`config.mk`:
```
export PLATFORM = asap7
export DESIGN_NAME = lane_deskew
export DESIGN_NICKNAME = d
export VERILOG_FILES = /design/src/rtl/lane_deskew.sv
export SDC_FILE = /design/constraint.sdc
export NUM_CORES = 1
export LEC_CHECK = 0
export ABC_AREA = 1
export ABC_CLOCK_PERIOD_IN_PS = 450
export BUFFER_PORTS_ARGS = -buffer_cell BUFx3_ASAP7_75t_R
export CAP_MARGIN = 20
export CORE_ASPECT_RATIO = 0.7
export CORE_MARGIN = 1
export CORE_UTILIZATION = 56
export CORNER = TC
export CTS_CLUSTER_DIAMETER = 30
export DETAILED_ROUTE_END_ITERATION = 8
export PLACE_DENSITY = 0.79
export SLEW_MARGIN = 20
export SYNTH_ARGS = -nofsm -noshare
export SYNTH_HDL_FRONTEND = slang
export SYNTH_SLANG_ARGS = --single-unit
```
`constraint.sdc`:
```
# times in ps, capacitances in fF
create_clock -name clk_f -period 450 [get_ports clk_f]
set_input_delay 90 -clock clk_f [delete_from_list [all_inputs] [get_ports clk_f]]
set_output_delay 90 -clock clk_f [all_outputs]
set_load 1 [all_outputs]
```
`src/rtl/lane_deskew.sv`:
```
// Two-lane receive deskew: per-lane FIFOs realigned on a shared ALIGN_WORD marker pair.
// Latency: a word written at edge k reaches the registered outputs after edge k+1 at the earliest.
// Backpressure: none upstream; FIFO overflow or marker misalignment flushes both lanes and re-searches.
module lane_deskew #(
    parameter int                 DATA_W     = 32,
    parameter int                 DEPTH      = 4,
    parameter logic [DATA_W-1:0]  ALIGN_WORD = 32'hBCBCBCBC
) (
    input  logic              clk_f,
    input  logic              reset_L,
    input  logic [DATA_W-1:0] lane_0_in,
    input  logic              valid_0_in,
    input  logic [DATA_W-1:0] lane_1_in,
    input  logic              valid_1_in,
    output logic [DATA_W-1:0] lane_0_out,
    output logic [DATA_W-1:0] lane_1_out,
    output logic              valid_out,
    output logic              aligned,
    output logic              skew_err,
    output logic [2:0]        skew,
    output logic              lead_lane
);

    localparam int AW = (DEPTH > 1) ? $clog2(DEPTH) : 1;
    localparam int CW = AW + 1;

    typedef enum logic {
        SEARCH  = 1'b0,
        ALIGNED = 1'b1
    } state_t;

    state_t            state, state_n;

    logic [DATA_W-1:0] mem    [2][DEPTH];
    logic [AW-1:0]     rd_ptr [2];
    logic [AW-1:0]     wr_ptr [2];
    logic [CW-1:0]     count  [2];
    logic [DATA_W-1:0] din    [2];
    logic [DATA_W-1:0] head   [2];
    logic [1:0]        din_vld;
    logic [1:0]        not_empty;
    logic [1:0]        is_mark;
    logic [1:0]        hold;
    logic [1:0]        pop;
    logic [1:0]        ovf;
    logic              flush;
    logic              pair_vld;
    logic              acquire;
    logic              err;
    logic [2:0]        wait_cnt, wait_cnt_n;
    logic              hold_lane, hold_lane_n;

    assign din[0]     = lane_0_in;
    assign din[1]     = lane_1_in;
    assign din_vld    = {valid_1_in, valid_0_in};
    assign aligned    = (state == ALIGNED);

    // FIFO head words and their occupancy / marker status
    always_comb begin
        not_empty = '0;
        is_mark   = '0;
        for (int i = 0; i < 2; i++) begin
            head[i]      = mem[i][rd_ptr[i]];
            not_empty[i] = (count[i] != '0);
            is_mark[i]   = (head[i] == ALIGN_WORD);
        end
    end

    // Pop decisions, marker search / misalignment detection, overflow override
    always_comb begin
        pop         = '0;
        ovf         = '0;
        flush       = 1'b0;
        pair_vld    = 1'b0;
        acquire     = 1'b0;
        err         = 1'b0;
        state_n     = state;
        wait_cnt_n  = wait_cnt;
        hold_lane_n = hold_lane;
        hold        = not_empty & is_mark;

        case (state)
            SEARCH: begin
                // Anything ahead of a marker is garbage; a marker is parked until its partner shows up.
                pop = not_empty & ~is_mark;
                if (hold == 2'b11) begin
                    pop        = 2'b11;
                    pair_vld   = 1'b1;
                    acquire    = 1'b1;
                    state_n    = ALIGNED;
                    wait_cnt_n = '0;
                end else if (hold != 2'b00) begin
                    wait_cnt_n  = (wait_cnt == 3'd7) ? 3'd7 : wait_cnt + 3'd1;
                    hold_lane_n = hold[1];
                end
            end
            ALIGNED: begin
                if (&not_empty) begin
                    pop = 2'b11;
                    // A marker on only one lane means the lanes have slipped relative to each other.
                    if (is_mark[0] ^ is_mark[1]) begin
                        err        = 1'b1;
                        flush      = 1'b1;
                        state_n    = SEARCH;
                        wait_cnt_n = '0;
                    end else begin
                        pair_vld = 1'b1;
                    end
                end
            end
        endcase

        for (int i = 0; i < 2; i++) begin
            ovf[i] = (count[i] == CW'(DEPTH)) && din_vld[i] && !pop[i];
        end

        // Overflow wins over any marker decision taken above on the same edge.
        if (|ovf) begin
            err        = 1'b1;
            flush      = 1'b1;
            pair_vld   = 1'b0;
            acquire    = 1'b0;
            state_n    = SEARCH;
            wait_cnt_n = '0;
        end
    end

    // FIFO pointers and occupancy; a flush also drops the words arriving on that edge
    always_ff @(posedge clk_f or negedge reset_L) begin
        if (!reset_L) begin
            for (int i = 0; i < 2; i++) begin
                rd_ptr[i] <= '0;
                wr_ptr[i] <= '0;
                count[i]  <= '0;
            end
        end else if (flush) begin
            for (int i = 0; i < 2; i++) begin
                rd_ptr[i] <= '0;
                wr_ptr[i] <= '0;
                count[i]  <= '0;
            end
        end else begin
            for (int i = 0; i < 2; i++) begin
                if (pop[i]) begin
                    rd_ptr[i] <= rd_ptr[i] + AW'(1);
                end
                if (din_vld[i]) begin
                    wr_ptr[i] <= wr_ptr[i] + AW'(1);
                end
                count[i] <= count[i] + CW'(din_vld[i]) - CW'(pop[i]);
            end
        end
    end

    // FIFO storage; contents are meaningless until covered by count, so no reset
    always_ff @(posedge clk_f) begin
        for (int i = 0; i < 2; i++) begin
            if (din_vld[i] && !flush) begin
                mem[i][wr_ptr[i]] <= din[i];
            end
        end
    end

    // State, skew measurement and registered outputs
    always_ff @(posedge clk_f or negedge reset_L) begin
        if (!reset_L) begin
            state      <= SEARCH;
            wait_cnt   <= '0;
            hold_lane  <= 1'b0;
            valid_out  <= 1'b0;
            skew_err   <= 1'b0;
            lane_0_out <= '0;
            lane_1_out <= '0;
            skew       <= '0;
            lead_lane  <= 1'b0;
        end else begin
            state     <= state_n;
            wait_cnt  <= wait_cnt_n;
            hold_lane <= hold_lane_n;
            valid_out <= pair_vld;
            skew_err  <= err;
            if (pair_vld) begin
                lane_0_out <= head[0];
                lane_1_out <= head[1];
            end
            if (acquire) begin
                skew      <= wait_cnt;
                lead_lane <= (wait_cnt == 3'd0) ? 1'b0 : hold_lane;
            end
        end
    end

endmodule
```
==> results of run 1 <==
[worst max-delay path by stage]
| stage | startpoint | end | slack, ps | depth (start not counted) |
|---|---|---|---|---|
| floorplan | rd_ptr[0] | count[5] | -34 | 20 |
| global placement | rd_ptr[2] | count[5] | -69 | 18 |
| detailed placement | rd_ptr[2] | count[5] | -80 | 18 |
| CTS | rd_ptr[1] | count[5] | -73 | 18 |
| global route | rd_ptr[1] | count[5] | -91 | 19 |
| finish | rd_ptr[1] | mem[0][255] | -82 | 20 |
[routing by layer]
| layer | up-vias | wire length [um] | track usage (%) |
|---|---|---|---|
| M1 | 8663 | - | - |
| M2 | 12700 | 2850 | 35.8 |
| M3 | 1970 | 3470 | 25.2 |
| M4 | 156 | 1400 | 5.03 |
| M5 | 8 | 154 | 1.63 |
| M6 | 0 | 9 | 0 |
| M7 | - | 0 | 0 |
[cells in the final DEF (no fill, tap or decap), drive strengths merged, types with 18 or more instances in the layout]
master	n
AO21	112
INV	336
OAI21	452
DFFHQN	256
NOR2	400
BUF	536
DFFASRHQN	89
AND4	18
NAND3	196
OAI22	56
TIEHI	89
NAND2	316
[flip-flops by register name, summed over array words and instances, names as in the netlist]
| signal | cells |
|---|---|
| lane_1_out | 32 |
| aligned | 1 |
| skew_err | 1 |
| mem | 256 |
| hold_lane | 1 |
| count | 6 |
| lane_0_out | 32 |
| wait_cnt | 3 |
| valid_out | 1 |
| wr_ptr | 4 |
| lead_lane | 1 |
| rd_ptr | 4 |
| skew | 3 |
[cell families after synthesis]
group                      count (synthesis)  synth area share (%)
and+or+nand+nor                          979                  32.0
xor gates and xnor gates                   8                 0.406
other                                      1                0.0138
adders and majority gates                  2                 0.129
DFF                                      345                  34.3
AOI/OAI and AO/OA                        632                  22.8
buffers and inverters                    527                  10.4
[cell type report]
cell class / instances / area, um2 / area share (%)
Tie cell: 89 / 3.89 / 1.03
Clock buffer: 30 / 7.13 / 1.88
Multi-Input combinational cell: 1622 / 181 / 47.8
Timing Repair Buffer: 506 / 57.5 / 15.2
Tap cell: 183 / 5.34 / 1.41
Inverter: 333 / 15.2 / 4.02
Clock inverter: 3 / 0.219 / 0.0577
Sequential cell: 345 / 108 / 28.6
Timing Repair inverter: 1 / 0.117 / 0.0308
[worst register-to-register path: stages, from the launching register on]
cell	delay, ps
DFFASRHQNx1	81
BUFx3	37
BUFx6f	27
OAI21x1	18
BUFx3	21
BUFx3	17
OAI22x1	18
NOR2x1	15
NAND2x1	18
NOR2x1	13
NAND2x1	14
NOR2x1	17
OAI21x1	14
AOI21x1	24
NAND2x1	26
NAND2x2	22
BUFx6f	27
NOR3x2	33
BUFx6f	42
NAND3x1	15
NAND2x1	16
[per-stage QoR]
step	cells	setup slack (ps)	util, %	total power (W)	hold slack, ps
after floorplan	2582	-33.5	-	0.00456	54.8
after global placement	3029	-68.7	63.3	0.00541	56.5
after detailed placement	3029	-80.1	63.3	0.00547	56.7
after CTS	3087	-73.5	65.8	0.00623	17.1
after global routing	3112	-91.3	67.9	0.00659	17.4
final	3112	-82.3	67.9	0.00642	17.3
[what timing repair did]
action	in CTS	in global routing
cloned	7	10
endpoints found under the hold margin	0	0
gates resized for setup	57	108
pin swaps	29	48
endpoints found under the setup margin	344	344
setup buffers	20	15
[power by group through the flow]
stage / clock [W] / combinational [W] / sequential (W)
floorplan: 0 / 0.00284 / 0.00172
global placement: 0 / 0.00365 / 0.00176
detailed placement: 0 / 0.00370 / 0.00176
CTS: 0.000646 / 0.00385 / 0.00173
global route: 0.000670 / 0.00416 / 0.00176
finish: 0.000647 / 0.00403 / 0.00174
==> flow_summary.yaml, run 1 <==
sta:
  period_needed_ps: 532
  setup_ws_ps: -82.3
  tightest_slew_ps: 276
  grt_setup_unrepaired: "true"
  maxSlewHeadroom_pct: 13.7
  fin_skew_ps: 9.85
  finalSetupViolCount: 344
  hold_violations: 0
  tns_ps: -22816
  fin_crit_sh_pct: 118
  final_max_slew_viol_count: 0
  max_freq_mhz: 1880
yosys:
  synth_top_flop_cell: "DFFHQNx1"
  netlist_top_cells_area: "DFFHQNx1 24%, OAI21x1 17%, NOR2x1 11%, DFFASRHQNx1 11%, NAND3x1 9.9%"
  synth_top_area_share_pct: 23.6
  synthCells: 2494
  syn_area_per_cell_um2: 0.127
  synth_area_leader_cell: "DFFHQNx1"
  ys_seq_elements: 345
  synth_commonest_cells: "452 x OAI21x1, 398 x NOR2x1, 328 x INVx1, 311 x NAND2x1, 256 x DFFHQNx1"
  synthDistinctLibCells: 33
  synthesis.area_um2: 316
  yosys_warnings: 1
  synth_seq_area_share_pct: 34.3
  synth.most_common_cell: "OAI21x1"
  async_flop_share_pct: 25.8
status:
  violations: "setup timing"
  status: "finished, violations left"
flow_run:
  cap_violations: 0
die:
  die_x_um: 30.4
  die-area_um2: 665
  boundaryPins: 139
  rows: 73
  core_um2: 559
  initial_core_util_pct: 56.5
  die_h_um: 21.9
route:
  drc: 0
  postRouteAntennaNets: 0
  wl_um: 7880
  vias: 23500
  initialDrtViolationCount: 463
  viasPerCell: 7.56
  wire_per_inst_um: 2.53
  drt_first_pass_iters: 4
pwr:
  peakVddDrop_uv: 9160
  switching_share_pct: 46.4
  powerDensity_mw_per_mm2: 16900
  netSwitchingPower_w: 0.00298
  clockPowerShare_pct: 10.1
  leakagePower_nw: 314
  intPower_w: 0.00344
  pwr-share-comb_pct: 62.8
  seq_power_share_pct: 27.2
setup_path:
  worstSetupPathType: "register to register"
  cp_data_arrival_time_ps: 606
  slowest_delay_ps: 81
  start_kind: "register"
  reg2reg_depth: 20
  path_max_fanout: 6
  end_kind: "register"
  critical-path-top-delay-family: "simple AND/OR/NAND/NOR gates"
  cp_data_required_time_ps: 524
  worstReg2RegEnd: "mem[0][255]"
  r2r_slack_ps: -82
  worstPathCellList: "BUFx3 > BUFx6f > OAI21x1 > BUFx3 > BUFx3 > OAI22x1 > NOR2x1 > NAND2x1 > NOR2x1 > NAND2x1 > NOR2x1 > OAI21x1 > AOI21x1 > NAND2x1 > NAND2x2 > BUFx6f > NOR3x2 > BUFx6f > NAND3x1 > NAND2x1"
  crit_buf_inv: 6
  crit_top_cell: "NAND2x1"
  cp_slowest_cell: "DFFASRHQNx1"
  reg2reg_from: "rd_ptr[1]"
clocking:
  cts_buffers: 19
  cts_hold_buf: 0
  htree_levels: 1
  cts_buffer_depth: 3
  path_clk_slew_ps: 19
  cts_tree: "built"
  worstSkewPairLatency_ps: 91
  cts.sinks: 345
  root_buffer: "BUFx8"
final_layout:
  nFillCells: 2616
  final_net_count: 2987
  layout-drive-gt1-share_pct: 22.4
  area_growth_pct: 20.0
  design_area_um2: 379
  diodes: 0
global_route:
  grt_max_degree: 51
  overflow: 0
  track_usage_pct: 13.8
  first_global_vias: 21100
  grt_pass1_wl_um: 11700
place:
  portBuffers: 138
  dp_hpwl_um: 5760
  routabilityCongestion: 0.615
  post_dp_cell_area_um2: 354
hold_path:
  worstHoldPathType: "input port to asynchronous set/reset pin"
Power figures use the tool's default switching activity.
==> run 2: changes to the inputs <==
--- a/config.mk
+++ b/config.mk
@@ -5,17 +5,17 @@
 export SDC_FILE = /design/constraint.sdc
 export NUM_CORES = 1
 export LEC_CHECK = 0
-export ABC_AREA = 1
+export ABC_AREA = 0
 export ABC_CLOCK_PERIOD_IN_PS = 450
 export BUFFER_PORTS_ARGS = -buffer_cell BUFx3_ASAP7_75t_R
 export CAP_MARGIN = 20
 export CORE_ASPECT_RATIO = 0.7
 export CORE_MARGIN = 1
-export CORE_UTILIZATION = 56
+export CORE_UTILIZATION = 55
 export CORNER = TC
 export CTS_CLUSTER_DIAMETER = 30
 export DETAILED_ROUTE_END_ITERATION = 8
-export PLACE_DENSITY = 0.79
+export PLACE_DENSITY = 0.78
 export SLEW_MARGIN = 20
 export SYNTH_ARGS = -nofsm -noshare
 export SYNTH_HDL_FRONTEND = slang
==> run 2 against run 1 <==
The run still ends with setup timing unresolved. Maximum frequency fell by 2.2%. Via count fell by 11%. Sequential power fell by 3%. Sequential cell count did not move. Combinational power fell by 31%. Critical path depth fell by 8. Power fell by 20%. Setup slack got worse by 12 ps. Hold slack got worse by 2.5 ps. Largest power group unchanged.
==> flow_summary.yaml, run 2 <==
status:
  status: "finished, violations left"
  violations: "setup timing"
sta:
  final_max_slew_viol_count: 0
  fin_skew_ps: 11.2
  period_needed_ps: 544
  tns_ps: -26675
  hold_violations: 0
  max_freq_mhz: 1840
  tightest_slew_ps: 186
  setup_ws_ps: -94.3
  grt_setup_unrepaired: "true"
  fin_crit_sh_pct: 121
  finalSetupViolCount: 340
  maxSlewHeadroom_pct: 41.9
pwr:
  powerDensity_mw_per_mm2: 16400
  switching_share_pct: 36.0
  seq_power_share_pct: 32.7
  peakVddDrop_uv: 5340
  clockPowerShare_pct: 13.6
  netSwitchingPower_w: 0.00185
  leakagePower_nw: 286
  pwr-share-comb_pct: 53.7
  finalPower_w: 0.00515
  intPower_w: 0.00330
place:
  portBuffers: 138
  dp_hpwl_um: 4790
  routabilityCongestion: 0.624
setup_path:
  worstPathCellList: "BUFx6f > BUFx12f > AND2x2 > AO211x2 > AO211x2 > OR5x1 > OR4x1 > XNOR2x2 > AO21x2 > BUFx10 > AND4x1 > AO21x1"
  start_kind: "register"
  cp_data_required_time_ps: 521
  worstSetupPathType: "register to register"
  crit_buf_inv: 3
  path_max_fanout: 69
  slowest_delay_ps: 67
  cp_data_arrival_time_ps: 615
  cp_slowest_cell: "DFFASRHQNx1"
  crit_top_cell: "AO211x2"
  critical-path-top-delay-family: "simple AND/OR/NAND/NOR gates"
  end_kind: "register"
global_route:
  first_global_vias: 18300
  overflow: 0
  track_usage_pct: 13.6
  grt_pass1_wl_um: 10100
  grt_max_degree: 102
final_layout:
  area_growth_pct: 16.8
  layout_commonest_cell: "BUFx3"
  ff_latch_area_um2: 108
  post-route-util_pct: 64.9
  layout-drive-gt1-share_pct: 34.6
  mostFrequentLayoutCells: "351 x BUFx3, 340 x INVx1, 262 x AO21x1"
  diodes: 0
  multi_input_area_um2: 130
  nFillCells: 2323
  final_net_count: 2467
  largest_register_ffs: 256
route:
  viasPerCell: 8.09
  postRouteAntennaNets: 0
  drc: 0
  wl_um: 6760
  wire_per_inst_um: 2.62
  drt_first_pass_iters: 5
  initialDrtViolationCount: 498
  vias: 20900
yosys:
  synthesis.area_um2: 269
  ys_seq_elements: 345
  synthCells: 2034
  synth.most_common_cell: "INVx1"
  yosys_warnings: 1
  synth_area_leader_cell: "DFFHQNx1"
  synth_commonest_cells: "342 x INVx1, 263 x AO21x1, 262 x AND4x1, 256 x DFFHQNx1"
  synthDistinctLibCells: 41
  synth_top_flop_cell: "DFFHQNx1"
  synth_top_area_share_pct: 27.7
  synth_seq_area_share_pct: 40.2
  netlist_top_cells_area: "DFFHQNx1 28%, DFFASRHQNx1 13%, AND4x1 9.9%, AO21x1 8.5%, AO211x2 7.7%"
  async_flop_share_pct: 25.8
  syn_area_per_cell_um2: 0.132
die:
  initial_core_util_pct: 55.6
  die_h_um: 20.5
  rows: 68
  die-area_um2: 584
  die_x_um: 28.5
  boundaryPins: 139
  core_um2: 485
clocking:
  cts_tree: "built"
  path_clk_slew_ps: 18
  worstSkewPairLatency_ps: 91
  cts_hold_buf: 0
  htree_levels: 1
  cts.sinks: 345
  cts_buffer_depth: 3
  cts_buffers: 19
  root_buffer: "BUFx8"
hold_path:
  worstHoldPathType: "input port to asynchronous set/reset pin"
flow_run:
  cap_violations: 0
==> run 2: changes by cell type after synthesis, moves of 48 or more <==
cell / delta
NAND2x1: -236
AO21x1: +151
OA211x2: +48
AND4x1: +244
OAI21x1: -449
OAI22x1: -54
AND2x2: +91
OA21x2: +55
NOR2x1: -379
NAND3x1: -195
AO211x2: +89
==> run 2: layout make-up <==
type | instances | area share, %
tie cells | 89 | 1.24
repair buffers | 427 | 13.9
multi-input cells | 1169 | 41.4
clock buffers | 29 | 2.53
inverters | 346 | 4.86
flip-flops and latches | 345 | 34.4
clock inverters | 4 | 0.107
well taps | 171 | 1.58
==> run 2: power by group through the flow <==
stage	registers [W]	logic [W]	clock network (W)
2_1_floorplan	0.00168	0.00203	0
4_1_cts	0.00168	0.00273	0.000699
6_report	0.00169	0.00277	0.000701
3_3_place_gp	0.00171	0.00265	0
5_1_grt	0.00170	0.00286	0.000723
3_5_place_dp	0.00171	0.00268	0
==> run 2: kinds of logic (layout without fill, tap and decap cells) <==
kind of cell / after synthesis / after routing / synth area share, %
DFF: 345 / 345 / 40.2
adders and majority gates: 2 / 2 / 0.152
buffers and inverters: 519 / 806 / 11.5
and+or+nand+nor: 598 / 598 / 21.4
other: 1 / 89 / 0.0162
AOI/OAI and AO/OA: 555 / 555 / 25.9
xor gates and xnor gates: 14 / 14 / 0.833
==> run 2: stage by stage <==
step,setup slack [ps],cells,hold WS (ps),area [um2]
after floorplan,-63.4,2122,51.6,279
after global placement,-77.1,2534,53.0,303
after detailed placement,-78.7,2534,53.4,303
after CTS,-75.5,2576,16.8,314
after global routing,-93.0,2580,13.0,315
final,-94.3,2580,14.8,315
==> run 2: path summary, 6_finish.rpt <==
path	from	to	slack, ps	cells after the start
max in group asynchronous	reset_L	lane_0_out[30]	330	2
setup reg to reg	rd_ptr[0]	mem[0][22]	-94	12
hold reg to reg	mem[0][29]	mem[0][29]	54	1
min in group clk_f	lane_0_in[5]	mem[0][69]	32	3
hold / removal	reset_L	lane_0_out[13]	15	1
setup / recovery	rd_ptr[0]	mem[0][22]	-94	12
==> run 2: what timing repair did <==
item                                    4_1_cts  5_1_grt
endpoints found under the setup margin      340      344
gates resized for setup                      22        8
cloned                                        4        1
setup buffers                                 5        3
pin swaps                                    10       11
hold endpoints to repair                      0        0
==> run 2: per-layer routing <==
layer / part of all wire, % / wire length [um] / track usage (%)
M2: 35 / 2390 / 34.8
M3: 44 / 2940 / 24.9
M4: 18 / 1230 / 4.98
M5: 2.8 / 187 / 2.18
M6: 0.030 / 2 / 0
M7: 0 / 0 / 0
==> run 3: changes to the inputs <==
--- a/config.mk
+++ b/config.mk
@@ -7,7 +7,7 @@
 export LEC_CHECK = 0
 export ABC_AREA = 0
 export ABC_CLOCK_PERIOD_IN_PS = 450
-export BUFFER_PORTS_ARGS = -buffer_cell BUFx3_ASAP7_75t_R
+export BUFFER_PORTS_ARGS = -buffer_cell BUFx2_ASAP7_75t_R
 export CAP_MARGIN = 20
 export CORE_ASPECT_RATIO = 0.7
 export CORE_MARGIN = 1
==> run 3 against run 2 <==
The flow still finishes with violations (setup timing). Count of clock-buffer cells in the layout up 2. Die area unchanged. Combinational power about the same. Critical path depth up 1. Power down 2.1%. Design area down 1.3%. Final cell count down 0.27%. Routed wire length down 0.74%. Sequential share of layout area up 0.45 points. Non-clock buffer count down 8. Setup slack better by 12 ps. Critical path type unchanged.
==> flow_summary.yaml, run 3 (synthesis gave the netlist of run 2 again) <==
clocking:
  cts_buffer_depth: 3
  cts_hold_buf: 0
  worstSkewPairLatency_ps: 90
  cts_tree: "built"
  cts_buffers: 19
  cts.sinks: 345
  htree_levels: 1
  root_buffer: "BUFx8"
  path_clk_slew_ps: 19
setup_path:
  reg2reg_depth: 13
  reg2reg_from: "rd_ptr[2]"
  worstPathCellList: "BUFx6f > BUFx6f > AND2x2 > AO211x2 > BUFx3 > AOI22x1 > AND5x1 > AND4x2 > AO221x2 > NOR2x2 > OR5x2 > BUFx6f > AO21x1"
  r2r_slack_ps: -82
  path_max_fanout: 18
  cp_data_required_time_ps: 528
  worstReg2RegEnd: "mem[0][88]"
  start_kind: "register"
  cp_slowest_cell: "OR5x2"
  slowest_delay_ps: 84
  cp_data_arrival_time_ps: 610
  end_kind: "register"
  crit_top_cell: "BUFx6f"
  worstSetupPathType: "register to register"
final_layout:
  mostFrequentLayoutCells: "340 x INVx1, 262 x AO21x1, 261 x AND4x1"
  ff_latch_area_um2: 108
  multi_input_area_um2: 131
  layout_commonest_cell: "INVx1"
  final_net_count: 2461
  post-route-util_pct: 64.1
  layout-drive-gt1-share_pct: 34.3
  diodes: 0
  nFillCells: 2369
  area_growth_pct: 15.3
  design_area_um2: 311
  largest_register_ffs: 256
route:
  postRouteAntennaNets: 0
  vias: 20800
  wire_per_inst_um: 2.61
  drc: 0
  viasPerCell: 8.08
  initialDrtViolationCount: 588
  wl_um: 6710
  drt_first_pass_iters: 4
sta:
  max_freq_mhz: 1880
  final_max_slew_viol_count: 0
  setup_ws_ps: -82.1
  finalSetupViolCount: 344
  period_needed_ps: 532
  tightest_slew_ps: 165
  fin_skew_ps: 10.4
  fin_crit_sh_pct: 118
  hold_violations: 0
  maxSlewHeadroom_pct: 48.3
  grt_setup_unrepaired: "true"
global_route:
  grt_max_degree: 90
  grt_pass1_wl_um: 10100
  overflow: 0
  first_global_vias: 18300
  track_usage_pct: 13.6
die:
  die_h_um: 20.5
  core_um2: 485
  die_x_um: 28.5
  die-area_um2: 584
  rows: 68
  initial_core_util_pct: 55.6
  boundaryPins: 139
place:
  post_dp_cell_area_um2: 300
  dp_hpwl_um: 4690
  routabilityCongestion: 0.599
  pre_cts_slack_ps: -75.8
  portBuffers: 138
status:
  violations: "setup timing"
  status: "finished, violations left"
pwr:
  peakVddDrop_uv: 5210
  leakagePower_nw: 276
  powerDensity_mw_per_mm2: 16200
flow_run:
  cap_violations: 0
hold_path:
  worstHoldPathType: "input port to asynchronous set/reset pin"
## run 3: metal layers
layer / up-vias / GRT usage [%] / wire (um)
M2: 11100 / 35.2 / 2430
M6: 2 / 0 / 1
M3: 1795 / 24.2 / 2850
M5: 6 / 2.30 / 196
M7: - / 0 / 0
M4: 178 / 5.27 / 1240
M1: 7669 / - / -
## run 3: stage by stage
stage                     power (W)  instances  hold slack (ps)  setup TNS (ps)
final                       0.00504       2573             18.4          -22991
after global routing        0.00518       2573             13.0          -25338
after CTS                   0.00500       2571             17.6          -19138
after detailed placement    0.00437       2524             53.3          -21019
after global placement      0.00433       2524             52.9          -19605
after floorplan             0.00371       2122             51.6           -5862
## run 3: worst max path at each step
stage,from,end,slack (ps)
2_1_floorplan,rd_ptr[3],count[5],-63
3_3_place_gp,rd_ptr[3],count[5],-75
3_5_place_dp,rd_ptr[3],count[5],-76
4_1_cts,rd_ptr[2],count[5],-73
5_1_grt,rd_ptr[2],mem[0][112],-89
6_report,rd_ptr[2],mem[0][88],-82
## run 3: layout make-up
cell class,instances,share of cell area (%)
multi-input cells,1171,42.0
flip-flops and latches,345,34.9
repair buffers,419,13.1
inverters,346,4.92
clock buffers,31,2.20
well taps,171,1.60
tie cells,89,1.25
clock inverters,1,0.0235
## run 3: report_power, final
part	internal, W	switching [W]
Clock	0.000310	0.000308
Sequential	0.00145	0.000229
Combinational	0.00144	0.00130
## run 3: critical path: cells and delay by family, from the launching register on
family | cells | cell delay, ps
buffers and inverters | 4 | 112
DFF | 1 | 65
and+or+nand+nor | 5 | 217
AOI/OAI and AO/OA | 4 | 115
## run 3: timing repair
item | 4_1_cts | 5_1_grt
gates cloned | 8 | 0
pin swaps | 4 | 14
gates resized for setup | 32 | 9
setup buffers | 7 | 2
endpoints found under the setup margin | 340 | 344
